**src/rtl/fetch_unit_pkg.sv**
```systemverilog
// fetch_unit shared types and defaults.
// Sizes match the 32x8 instruction RAM.
package fetch_unit_pkg;

  localparam int DEF_WORDSIZE = 8;
  localparam int DEF_ADDR_SIZE = 5;
  localparam logic [7:0] DEF_HALT_WORD = 8'hFF;

  typedef enum logic [1:0] {
    EMPTY = 2'd0,
    FULL  = 2'd1,
    HALT  = 2'd2
  } fetch_state_t;

endpackage

```
**src/rtl/program_counter.sv**
```systemverilog
// Loadable up-counter for the fetch PC.
// Load wins over increment; wraps silently.
module program_counter
  import fetch_unit_pkg::*;
#(
  parameter int W = DEF_ADDR_SIZE
) (
  input  logic         clk,
  input  logic         rst_n,
  input  logic         load,
  input  logic [W-1:0] load_val,
  input  logic         inc,
  output logic [W-1:0] pc
);

  always_ff @(posedge clk or negedge rst_n) begin
    if (!rst_n) begin
      pc <= '0;
    end else if (load) begin
      pc <= load_val;
    end else if (inc) begin
      pc <= pc + 1'b1;
    end
  end

endmodule

```
**src/rtl/fetch_unit.sv**
```systemverilog
// Instruction fetch stage: PC, IR and a
// valid/ready handshake toward decode.
module fetch_unit
  import fetch_unit_pkg::*;
#(
  parameter int WORDSIZE = DEF_WORDSIZE,
  parameter int ADDR_SIZE = DEF_ADDR_SIZE,
  parameter logic [WORDSIZE-1:0] HALT_WORD =
    WORDSIZE'(DEF_HALT_WORD)
) (
  input  logic                 clk,
  input  logic                 rst_n,
  output logic [ADDR_SIZE-1:0] ram_addr,
  output logic                 ram_write_en,
  input  logic [WORDSIZE-1:0]  ram_data,
  input  logic                 jump_en,
  input  logic [ADDR_SIZE-1:0] jump_addr,
  output logic [WORDSIZE-1:0]  ir_out,
  output logic [ADDR_SIZE-1:0] ir_pc,
  output logic                 ir_valid,
  input  logic                 ir_ready,
  output logic                 halted
);

  fetch_state_t state, state_nx;
  logic [ADDR_SIZE-1:0] pc;
  logic load, inc, xfer;
  logic ir_halt, fill, stop;

  assign xfer = ir_valid & ir_ready;
  assign ir_halt = (ir_out == HALT_WORD);
  assign fill = (state == FULL) & xfer & ~ir_halt;
  assign stop = (state == FULL) & xfer & ir_halt;

  // A fetched HALT word parks the PC on itself.
  assign inc = load & (ram_data != HALT_WORD);

  program_counter #(
    .W(ADDR_SIZE)
  ) u_pc (
    .clk      (clk),
    .rst_n    (rst_n),
    .load     (jump_en),
    .load_val (jump_addr),
    .inc      (inc),
    .pc       (pc)
  );

  always_ff @(posedge clk or negedge rst_n) begin
    if (!rst_n) begin
      state <= EMPTY;
    end else begin
      state <= state_nx;
    end
  end

  always_comb begin
    state_nx = state;
    load = 1'b0;
    unique case (1'b1)
      jump_en: begin
        state_nx = EMPTY;
      end
      !jump_en && (state == EMPTY): begin
        load = 1'b1;
        state_nx = FULL;
      end
      !jump_en && fill: begin
        load = 1'b1;
      end
      !jump_en && stop: begin
        state_nx = HALT;
      end
      default: ;
    endcase
  end

  always_ff @(posedge clk or negedge rst_n) begin
    if (!rst_n) begin
      ir_out <= '0;
      ir_pc <= '0;
    end else if (load) begin
      ir_out <= ram_data;
      ir_pc <= pc;
    end
  end

  assign ram_addr = pc;
  assign ram_write_en = 1'b0;
  assign ir_valid = (state == FULL);
  assign halted = (state == HALT);

endmodule

```
**config.mk**
```make
export PLATFORM = ihp-sg13g2
export DESIGN_NAME = fetch_unit
export DESIGN_NICKNAME = d
export VERILOG_FILES = /design/src/rtl/fetch_unit_pkg.sv /design/src/rtl/program_counter.sv /design/src/rtl/fetch_unit.sv
export SDC_FILE = /design/constraint.sdc
export NUM_CORES = 1
export LEC_CHECK = 0
export BUFFER_PORTS_ARGS = -buffer_cell sg13g2_buf_2
export CORE_UTILIZATION = 41
export CTS_CLUSTER_DIAMETER = 150
export DETAILED_ROUTE_END_ITERATION = 7
export PLACE_DENSITY = 0.68
export RECOVER_POWER = 50
export SLEW_MARGIN = 20
export SYNTH_ARGS = -nofsm -noshare
export SYNTH_HDL_FRONTEND = slang
export SYNTH_SLANG_ARGS = --single-unit
```
**constraint.sdc**
```tcl
create_clock -name clk -period 1.09 [get_ports clk]
set_input_delay 0.109 -clock clk [delete_from_list [all_inputs] [get_ports clk]]
set_output_delay 0.109 -clock clk [all_outputs]
set_load 0.01 [all_outputs]
```
Word-level counts from Yosys, hierarchy flattened
Cells that the tools add are included.
{"block": "totals", "out_inout_bits": 21, "reg_bits": 20, "word_cells": 27, "input_bits": 17}
{"block": "classes", "mux": 4, "n_addsub": 1, "bitwise_logic": 6, "n_eq_ne": 4, "n_reduce_logical": 8}
{"op": "5-bit 2-to-1 mux", "count": 2}
{"op": "8-bit equality test, second input constant", "count": 1}
{"op": "8-bit != test, second input constant", "count": 1}
{"op": "2-bit one-hot mux with 3 select lines", "count": 1}
{"op": "5-bit by 1-bit adder with 5-bit output, second input constant", "count": 1}
{"op": "1-bit bitwise AND", "count": 5}
{"op": "1-bit logical AND", "count": 3}
{"op": "3-bit nonzero test", "count": 1}
{"op": "2-bit by 1-bit equality test with 1-bit output, second input constant", "count": 1}
{"op": "2-bit equality test, second input constant", "count": 1}
{"op": "2-bit logical NOT", "count": 1}
{"op": "2-bit nonzero test", "count": 1}
{"op": "2-bit OR reduction", "count": 1}
{"op": "1-bit logical NOT", "count": 1}
{"op": "1-bit 2-to-1 mux", "count": 1}
{"op": "1-bit inverter", "count": 1}

Longest topological paths before layout
Gate-level depths: netlist of the first run.
{"block": "depth", "ltp_word": 10, "mapped_depth": 6, "mapped_depth_nobuf": 5}

Cells and area by module
Synthesis of the first run repeated with hierarchy kept, for this count alone.
{"block": "unflattened", "hier_cells": 77, "hier_area_um2": 1683.7}
{"mod": "fetch_unit", "instances": 1, "cells_each": 50, "seq_area_each_um2": 734.8, "area_per_inst_um2": 1221.1}
{"mod": "program_counter", "instances": 1, "cells_each": 27, "seq_area_each_um2": 244.9, "area_per_inst_um2": 462.6}

Worst setup path after synthesis of the first run
Ideal clock, no wire load.
{"block": "synth_timing", "kind": "register -> register", "from": "reg u_pc.pc[0]", "to": "reg u_pc.pc[4]", "stages_incl_launch_ff": 6, "arrival_time_ps": 805, "path_slack_ps": 165, "setup_time_ps": 121, "t_required_ps": 969, "cell_sequence": "dfrbpq_1 -> and2_1 -> and2_1 -> nand4_1 -> or4_1 -> nand3_1"}
{"block": "synth_between", "elab_chain_cells": 3}
{"element": "from (decl)", "line_no": "program_counter.sv:13", "rtl": "output logic [W-1:0] pc"}
{"element": "from (signal assigned)", "line_no": "program_counter.sv:20", "rtl": "pc <= load_val;"}
{"element": "from (signal assigned)", "line_no": "program_counter.sv:22", "rtl": "pc <= pc + 1'b1;"}
{"element": "5-bit by 1-bit adder with 5-bit output", "line_no": "program_counter.sv:22"}
{"element": "5-bit 2-to-1 mux", "line_no": "program_counter.sv:21", "rtl": "end else if (inc) begin"}
{"element": "5-bit 2-to-1 mux", "line_no": "program_counter.sv:19", "rtl": "end else if (load) begin"}
Every way passes these cells. The select of a mux whose other input is x is not followed.
A chain may end at the register's enable or synchronous reset.

Final worst setup path of the first run
{"block": "layout_timing", "from": "reg ir_out[3]", "to": "reg ir_out[2]"}
{"block": "layout_between", "elab_chain_cells": 6}
{"element": "from (decl)", "line_no": "fetch_unit.sv:18", "rtl": "output logic [WORDSIZE-1:0] ir_out,"}
{"element": "from (signal assigned)", "line_no": "fetch_unit.sv:83", "rtl": "ir_out <= ram_data;"}
{"element": "8-bit equality test", "line_no": "fetch_unit.sv:31", "rtl": "assign ir_halt = (ir_out == HALT_WORD);"}
{"element": "1-bit inverter", "line_no": "fetch_unit.sv:32", "rtl": "assign fill = (state == FULL) & xfer & ~ir_halt;"}
{"element": "1-bit bitwise AND", "line_no": "fetch_unit.sv:32"}
{"element": "1-bit logical AND", "line_no": "fetch_unit.sv:68", "rtl": "!jump_en && fill: begin"}
{"element": "2-bit OR reduction (no source line)"}
{"element": "1-bit 2-to-1 mux", "line_no": "fetch_unit.sv:60", "rtl": "unique case (1'b1)"}
Every way passes these cells.

==> results of run 1 <==
state kept, by name, summed over array words and instances (netlist names):
| register | count |
|---|---|
| ir_pc | 5 |
| state | 2 |
| u_pc.pc | 5 |
| ir_out | 8 |
through the flow:
stage	total power (uW)	cells	hold slack, ps	instance area (sq um)	utilization
4_1_cts	1680	122	66.5	2080	0.538
3_3_place_gp	1440	117	274	2030	0.526
2_1_floorplan	1300	79	206	1700	-
6_report	1650	124	67.8	2090	0.540
3_5_place_dp	1440	117	277	2030	0.526
5_1_grt	1730	124	64.1	2090	0.540
cell usage after synthesis (all sizes together):
master	number
dfrbpq	20
mux2	14
nand4	5
nor2	4
a21oi	3
inv	3
nand2	3
nand3	3
o21ai	3
or2	3
and2	2
and4	2
buf	2
nor2b	2
xnor2	2
xor2	2
a22oi	1
dlygate4sd1	1
nand3b	1
nor3	1
or4	1
tielo	1
area by class of cell:
| cell class | instances | area [sq um] | share of cell area |
|---|---|---|---|
| multi-input combinational | 52 | 648 | 0.310 |
| timing repair buffer | 43 | 386 | 0.185 |
| inverter | 3 | 16.3 | 0.00783 |
| sequential | 20 | 983 | 0.471 |
| clock buffer | 5 | 45.4 | 0.0217 |
| tie | 1 | 7.26 | 0.00348 |
where the power goes:
group | internal [uW] | switching, uW
Combinational | 140 | 114
Sequential | 1110 | 47.7
Clock | 91.2 | 151
Total | 1340 | 313
worst paths after layout:
check	end	depth (start not counted)	slack, ps	start
min reg2reg	ir_pc[4]$_DFFE_PN0P_	1	320	ir_pc[4]$_DFFE_PN0P_
min	u_pc.pc[3]$_DFFE_PN0P_	3	70	jump_addr[3]
max reg2reg	ir_out[2]$_DFFE_PN0P_	6	90	ir_out[3]$_DFFE_PN0P_
min in group asynchronous	u_pc.pc[1]$_DFFE_PN0P_	1	190	rst_n
max	ir_out[2]$_DFFE_PN0P_	6	90	ir_out[3]$_DFFE_PN0P_
max in group asynchronous	ir_pc[4]$_DFFE_PN0P_	2	600	rst_n
per-layer routing:
metal | up-vias | GRT usage | wire length [um]
Metal1 | 384 | - | -
Metal2 | 305 | 0.119 | 1610
Metal3 | 5 | 0.0847 | 1640
Metal4 | 0 | 0 | 10
Metal5 | - | 0 | 0
worst reg2reg max path, stage by stage (launching register included):
cell and delay, ps:
dfrbpq_2 200, and4_1 110, a21oi_1 70, nor2b_1 50
nor2_2 160, buf_8 140, mux2_1 160
cells by family after synthesis:
family,count (synthesis),share of synthesized area
simple gates,27,0.156
flops,20,0.578
mux,14,0.150
compound gates,7,0.0417
buf+inv,6,0.0364
xor+xnor,4,0.0342
other cells,1,0.00428
repair_timing:
action	CTS	global route
endpoints found under the setup margin	0	5
setup buffers	0	2
resized for setup	0	2
==> impl_results.md, run 1 <==
* Outcome: complete, no violations
* Layout area overhead at 23.0%
* DRT iter0 DRCs at 36
* Worst slew pin tran at 222 ps
* Routed length per instance at 26.2 um
* Number of buffers on the longest clock path at 2
* Die width at 99.3 um
* Port bufs at 36
* CP top delay family: simple AND/OR/NAND/NOR gates
* FP Rows at 16
* Maxcap violations at 0
* Yosys reg bits at 20
* Peak VDD IR at 7.49 mV
* PD cells at 793 nW/um^2
* Htree depth at 2
* Leak at 0.122 uW
* Critical Path End Type: flip-flop
* Max_slew headroom at 0.911
* Yosys cell types at 25
* CP Data Arrival Time at 1080 ps
* Die H at 99.3 um
* Post-Route WL at 3250 um
* Final min period at 1000 ps
* Synth Instances at 79
* Synthesized area per cell at 21.5 sq um
* Vias at 694
* TritonCTS buffer count at 5
* Setup TNS at 0 ps
* Clock skew at 6.63 ps
* CP Class: flip-flop to flip-flop
* CTS clk-pin slew, worst paths at 60 ps
* ANT cells at 0
* Achievable frequency at 0.997 GHz
* GP Congestion at 0.491
* Vias per inst at 5.60
* Io pins at 38
* Syn_nets at 96
* CTS Sinks at 20
* Initial Util at 0.439
* Post-route ant nets at 0
* Ys Warns at 1
* Post-route worst setup slack at 86.8 ps
* Tot GR Track Use at 0.0500
* Register area share after synthesis at 0.578
* Full die area at 9870 sq um
* Nets at 143
* CP max-delay cell: dfrbpq_2
* Fillcell total at 217
* Core Footprint at 3860 sq um
* Tapcell Cnt at 0
* Worst-path fanout max at 8
* # DRC at 0
* GRT Residual Overflow at 0
* Post-synth top area share at 0.578
* CP Cell Sequence: and4_1, a21oi_1, nor2b_1, nor2_2, buf_8, mux2_1
* First-pass DRT Iterations at 4
* RSZ-0062 raised after global routing: false
* Buf/Inv on CP at 1
* Initial antenna violation count at 0
* Worst slack, placed at 47.0 ps
* CTS tree: built
* Req. time, crit path at 1170 ps
* Max-fanout violation count at 0
* Final Max Slew Viols at 0
* Share of cells above drive strength 1 at 0.315
* Hold Buf Count CTS at 0
* Final period util at 0.920
* Final hold vios at 0
* Startpoint Class: flip-flop
* Commonest cells after routing, fill and taps aside: buf_2 (33), dfrbpq_1 (18), mux2_1 (14)
* CP peak stage delay at 200 ps
* Largest net degree at the start of global routing at 9
* Detailed placer's ending HPWL at 2690 um
* Commonest non-fill, non-tap cell in the layout: buf_2
* Yosys top cell by area: dfrbpq_1
* Vias in the first global route at 760
* Synth top area cells: dfrbpq_1 (58%), mux2_1 (15%), nand4_1 (3.2%)
* Worst-skew pair later-pin latency at 200 ps
* Syn Std Cell Area at 1700 sq um
* Global-route wire length before repair at 5130 um
* Root buf cell: buf_2
* Final setup fails at 0
* Hold Crit Class: input pin to flip-flop
No activity file was read; power rests on OpenSTA's default activity.
==> inputs of run 2 (changes only) <==
- CELL_PAD_IN_SITES_DETAIL_PLACEMENT: unset -> 0
- CELL_PAD_IN_SITES_GLOBAL_PLACEMENT: unset -> 1
- CORE_UTILIZATION: 41 -> 39
- CTS_CLUSTER_SIZE: unset -> 8
- PLACE_DENSITY: 0.68 -> unset
- PLACE_DENSITY_LB_ADDON: unset -> 0.1
==> run 2 against run 1 <==
Compared with the run above:
- sequential cell count unchanged
- clock power decreased by 3%
- global-route usage decreased by 0.14 points
- cell count increased by 4.8%
- largest cell class unchanged
- combinational power increased by 4%
- critical endpoint is now u_pc.pc[4]$_DFFE_PN0P_
- first-iteration DRC count decreased by 22%
- worst setup slack got worse by 30 ps
- design area increased by 1.8%
- sequential share of layout area decreased by 0.50 points
- largest power group unchanged
- register-to-register slack got worse by 30 ps
- sequential power about the same
- die area increased by 3.3%
==> impl_results.md, run 2 (synthesis results as in run 1) <==
* Die H at 101 um
* GP Congestion at 0.498
* Worst slew pin tran at 236 ps
* Reg-to-reg slack, setup at 60 ps
* Worst-path fanout max at 5
* R2R cell count at 5
* CTS Sinks at 20
* Critical Path End Type: flip-flop
* Nets at 149
* Layout Cells excl Fill at 130
* Fillcell total at 250
* Reg-to-reg startpoint: ir_out[3]$_DFFE_PN0P_
* Most frequent CP cell: nand3_1
* Max reg flops at 8
* Maxcap violations at 0
* Top reg by flops: ir_out
* Tapcell Cnt at 0
* Htree depth at 2
* Port bufs at 36
* Max_slew headroom at 0.906
* Clock skew at 12.1 ps
* Hold Buf Count CTS at 0
* Final min period at 1030 ps
* Commonest cells after routing, fill and taps aside: buf_2 (39), buf_1 (15), mux2_1 (14), dfrbpq_1 (14), dfrbpq_2 (6)
* Tot Pwr at 1660 uW
* Vias in the first global route at 773
* ANT cells at 0
* Core Footprint at 4190 sq um
* Achievable frequency at 0.968 GHz
* Startpoint Class: flip-flop
* # DRC at 0
* Setup TNS at 0 ps
* Post-route ant nets at 0
* FP Rows at 17
* Max-fanout violation count at 0
* Startpoint of the worst hold path: jump_addr[0]
* Final core utilization at 0.506
* RSZ-0062 raised after global routing: true
* Largest net degree at the start of global routing at 9
* CP Class: flip-flop to flip-flop
* WHS Path Cells at 3
* Peak VDD IR at 2.47 mV
* Req. time, crit path at 1160 ps
* Reg-to-reg endpoint: u_pc.pc[4]$_DFFE_PN0P_
* Global-route wire length before repair at 5250 um
* Leak at 0.139 uW
* DRT iter0 DRCs at 28
* Buf/Inv on CP at 0
* Initial antenna violation count at 0
* CP Data Arrival Time at 1110 ps
* CP max-delay cell: or4_1
* TritonCTS buffer count at 5
* First-pass DRT Iterations at 4
* Worst-skew pair later-pin latency at 190 ps
* CTS tree: built
* Die width at 101 um
* Tot GR Track Use at 0.0486
* CP top delay family: simple AND/OR/NAND/NOR gates
* Post-Route WL at 3270 um
* Vias at 738
* Detailed placer's ending HPWL at 2630 um
* CP peak stage delay at 240 ps
* Final period util at 0.948
* Routed length per instance at 25.2 um
* Full die area at 10200 sq um
* Hold Crit Class: input pin to flip-flop
* Layout area overhead at 25.2%
* Root buf cell: buf_2
* Final Max Slew Viols at 0
* Share of cells above drive strength 1 at 0.362
* Number of buffers on the longest clock path at 2
* Routed wl Metal3 at 1480 um
* GRT Residual Overflow at 0
* Final Hold Slack at 80.0 ps
* Outcome: complete, no violations
* Commonest non-fill, non-tap cell in the layout: buf_2
* CTS clk-pin slew, worst paths at 60 ps
* PD cells at 783 nW/um^2
* Final hold vios at 0
* Io pins at 38
* Largest regs: ir_out: 8 flops, ir_pc: 5 flops, u_pc.pc: 5 flops
* Metal4 WL at 44 um
* Vias per inst at 5.68
* Initial Util at 0.404
* DRT Metal2 WL at 1750 um
* CP Cell Sequence: and4_1, nand3_1, nand4_1, or4_1, nand3_1
* Final setup fails at 0
* Hold Path End: u_pc.pc[0]$_DFFE_PN0P_
* DP Cell Count at 118
## run 2: cell count changes in the layout (fill, tap and decap cells not counted)
| cell | delta |
|---|---|
| dfrbpq_2 | +4 |
| dfrbpq_1 | -4 |
| buf_1 | +2 |
| buf_4 | -1 |
| buf_8 | -1 |
| buf_2 | +6 |
## run 2: cell type report
cell class	instances	area, sq um	share of cell area
inverter	3	16.3	0.00769
tie	1	7.26	0.00342
timing repair buffer	49	417	0.196
multi-input combinational	52	648	0.305
clock buffer	5	45.4	0.0213
sequential	20	991	0.466
## run 2: how the worst max path moves through the flow
stage,startpoint,to,cells after the start
6_report,ir_out[3]$_DFFE_PN0P_,u_pc.pc[4]$_DFFE_PN0P_,5
5_1_grt,ir_out[2]$_DFFE_PN0P_,u_pc.pc[3]$_DFFE_PN0P_,5
4_1_cts,ir_out[0]$_DFFE_PN0P_,ir_out[6]$_DFFE_PN0P_,6
3_5_place_dp,ir_out[0]$_DFFE_PN0P_,ir_out[6]$_DFFE_PN0P_,6
3_3_place_gp,ir_out[0]$_DFFE_PN0P_,ir_pc[2]$_DFFE_PN0P_,6
2_1_floorplan,u_pc.pc[0]$_DFFE_PN0P_,u_pc.pc[4]$_DFFE_PN0P_,5
## run 2: per-stage QoR
stage | instance area (sq um) | setup WS [ps]
after floorplan | 1700 | 165
after global placement | 2020 | 67.4
after detailed placement | 2020 | 55.4
after CTS | 2070 | 24.2
after global routing | 2120 | -29.3
final | 2120 | 57.1
## run 2: layer usage
metal | track usage | share of wire | vias up
Metal3 | 0.0750 | 0.45 | 10
Metal2 | 0.127 | 0.54 | 333
Metal1 | - | - | 395
Metal5 | 0 | 0 | -
Metal4 | 0 | 0.013 | 0
## run 2: power breakdown
group	switching [uW]	internal, uW
sequential	46.1	1120
clock	145	91.1
combinational	117	148
## run 2: worst register-to-register path, stage by stage, from the launching register on
cell and delay [ps]:
dfrbpq_2 210, and4_1 110, nand3_1 100, nand4_1 220, or4_1 240, nand3_1 40
## run 2: what timing repair did
item                       in CTS  in global routing
resized for setup               0                  7
setup endpoints to repair       0                 14
setup buffers                   0                  7
==> inputs of run 3 (changes only) <==
- MAX_ROUTING_LAYER: unset -> Metal4
==> run 3 against run 2 <==
Compared with the run above:
- clock power barely moved
- non-clock buffer count rose by 1
- wire length is 0.18% higher
- power about the same
- critical path depth is the same
- hold slack barely moved
- sequential share of layout area decreased by 0.12 points
- critical endpoint unchanged
- largest power group unchanged
==> impl_results.md, run 3 (synthesis results as in run 1) <==
* Outcome: complete, no violations
* Leak at 0.138 uW
* Detailed placer's ending HPWL at 2630 um
* Peak VDD IR at 2.60 mV
* CP top delay family: simple AND/OR/NAND/NOR gates
* FP Rows at 17
* CP Class: flip-flop to flip-flop
* Worst slack, placed at 55.4 ps
* Critical Path End Type: flip-flop
* Startpoint Class: flip-flop
* Vias at 743
* Hold Buf Count CTS at 0
* GRT Residual Overflow at 0
* Post-Route WL at 3280 um
* CTS clk-pin slew, worst paths at 70 ps
* CP max-delay cell: or4_1
* Routed length per instance at 25.0 um
* Largest net degree at the start of global routing at 9
* Nets at 150
* Layout area overhead at 25.6%
* Max_slew headroom at 0.905
* R2R cell count at 5
* GP Congestion at 0.613
* Tot GR Track Use at 0.0679
* Initial Util at 0.404
* Fillcell total at 250
* Root buf cell: buf_2
* Max reg flops at 8
* CTS Sinks at 20
* Maxcap violations at 0
* Buf/Inv on CP at 0
* ANT cells at 0
* Final min period at 1040 ps
* Final setup fails at 0
* CP peak stage delay at 240 ps
* Post-route worst setup slack at 52.2 ps
* Top reg by flops: ir_out
* RSZ-0062 raised after global routing: true
* Commonest non-fill, non-tap cell in the layout: buf_2
* Worst-path fanout max at 5
* Clock skew at 13.3 ps
* Final hold vios at 0
* Post-route ant nets at 0
* Full die area at 10200 sq um
* Layout Cells excl Fill at 131
* Port bufs at 36
* PD cells at 780 nW/um^2
* # DRC at 0
* Number of buffers on the longest clock path at 2
* Achievable frequency at 0.964 GHz
* First-pass DRT Iterations at 4
* DRT iter0 DRCs at 26
* Share of cells above drive strength 1 at 0.328
* Initial antenna violation count at 0
* Worst-skew pair later-pin latency at 200 ps
* Core Footprint at 4190 sq um
* Final Max Slew Viols at 0
* Die H at 101 um
* CTS tree: built
* Tot Pwr at 1660 uW
* Req. time, crit path at 1160 ps
* Vias per inst at 5.67
* Htree depth at 2
* TritonCTS buffer count at 5
* Final period util at 0.952
* Hold Crit Class: input pin to flip-flop
* Worst slew pin tran at 237 ps
* Die width at 101 um
* DP Cell Count at 118
* Largest regs: ir_out: 8 flops, ir_pc: 5 flops, u_pc.pc: 5 flops
* CP Data Arrival Time at 1110 ps
* CP Cell Sequence: and4_1, nand3_1, nand4_1, or4_1, nand3_1
* Critical path depth at 5
* Io pins at 38
* Vias in the first global route at 774
* Most frequent CP cell: nand3_1
* WHS Path Cells at 3
* Commonest cells after routing, fill and taps aside: buf_2 (34), buf_1 (20), mux2_1 (14), dfrbpq_1 (14), dfrbpq_2 (6)
* Final core utilization at 0.508
* Tapcell Cnt at 0
* Max-fanout violation count at 0
* Global-route wire length before repair at 5270 um
-- run 3: cell count changes in the layout (fill, tap and decap cells not counted), sizes merged --
cell and delta:
buf +1
-- run 3: path summary, 6_finish.rpt --
path | start | to | slack [ps]
min in group asynchronous | rst_n | ir_out[5]$_DFFE_PN0P_ | 210
setup reg to reg | ir_out[3]$_DFFE_PN0P_ | u_pc.pc[4]$_DFFE_PN0P_ | 50
hold reg to reg | ir_pc[1]$_DFFE_PN0P_ | ir_pc[1]$_DFFE_PN0P_ | 320
hold / removal | jump_addr[0] | u_pc.pc[0]$_DFFE_PN0P_ | 80
setup / recovery | ir_out[3]$_DFFE_PN0P_ | u_pc.pc[4]$_DFFE_PN0P_ | 50
max in group asynchronous | rst_n | ir_pc[2]$_DFFE_PN0P_ | 560
-- run 3: power breakdown --
part           switching [uW]  internal, uW
Clock                     146          91.2
Sequential               45.6          1120
Combinational             117           145
-- run 3: final cells by class --
class / count / area [sq um] / area share
multi-input combinational: 52 / 648 / 0.304
sequential: 20 / 991 / 0.465
inverter: 3 / 16.3 / 0.00767
clock buffer: 5 / 45.4 / 0.0213
tie: 1 / 7.26 / 0.00341
timing repair buffer: 50 / 423 / 0.198
-- run 3: layer usage --
metal   up-vias  routed length, um  track usage
Metal1      397                  -            -
Metal2      336               1760        0.127
Metal3       10               1470       0.0747
Metal4        0                 54            0
Metal5        -                  0            -
-- run 3: what timing repair did --
action                                  in CTS  in global routing
setup buffers                                0                  8
endpoints found under the setup margin       0                 14
resized for setup                            0                  7
-- run 3: through the flow --
step / hold slack (ps) / setup TNS (ps) / cell area [sq um]
2_1_floorplan: 206 / 0 / 1700
3_3_place_gp: 277 / 0 / 2020
3_5_place_dp: 280 / 0 / 2020
4_1_cts: 69.5 / 0 / 2070
5_1_grt: 63.2 / -54.5 / 2130
6_report: 79.7 / 0 / 2130
-- run 3: worst reg2reg max path, delay by kind of cell, from the launching register on --
| kind | cells | stage delay, ps |
|---|---|---|
| flip-flops | 1 | 210 |
| AND/OR/NAND/NOR | 5 | 720 |
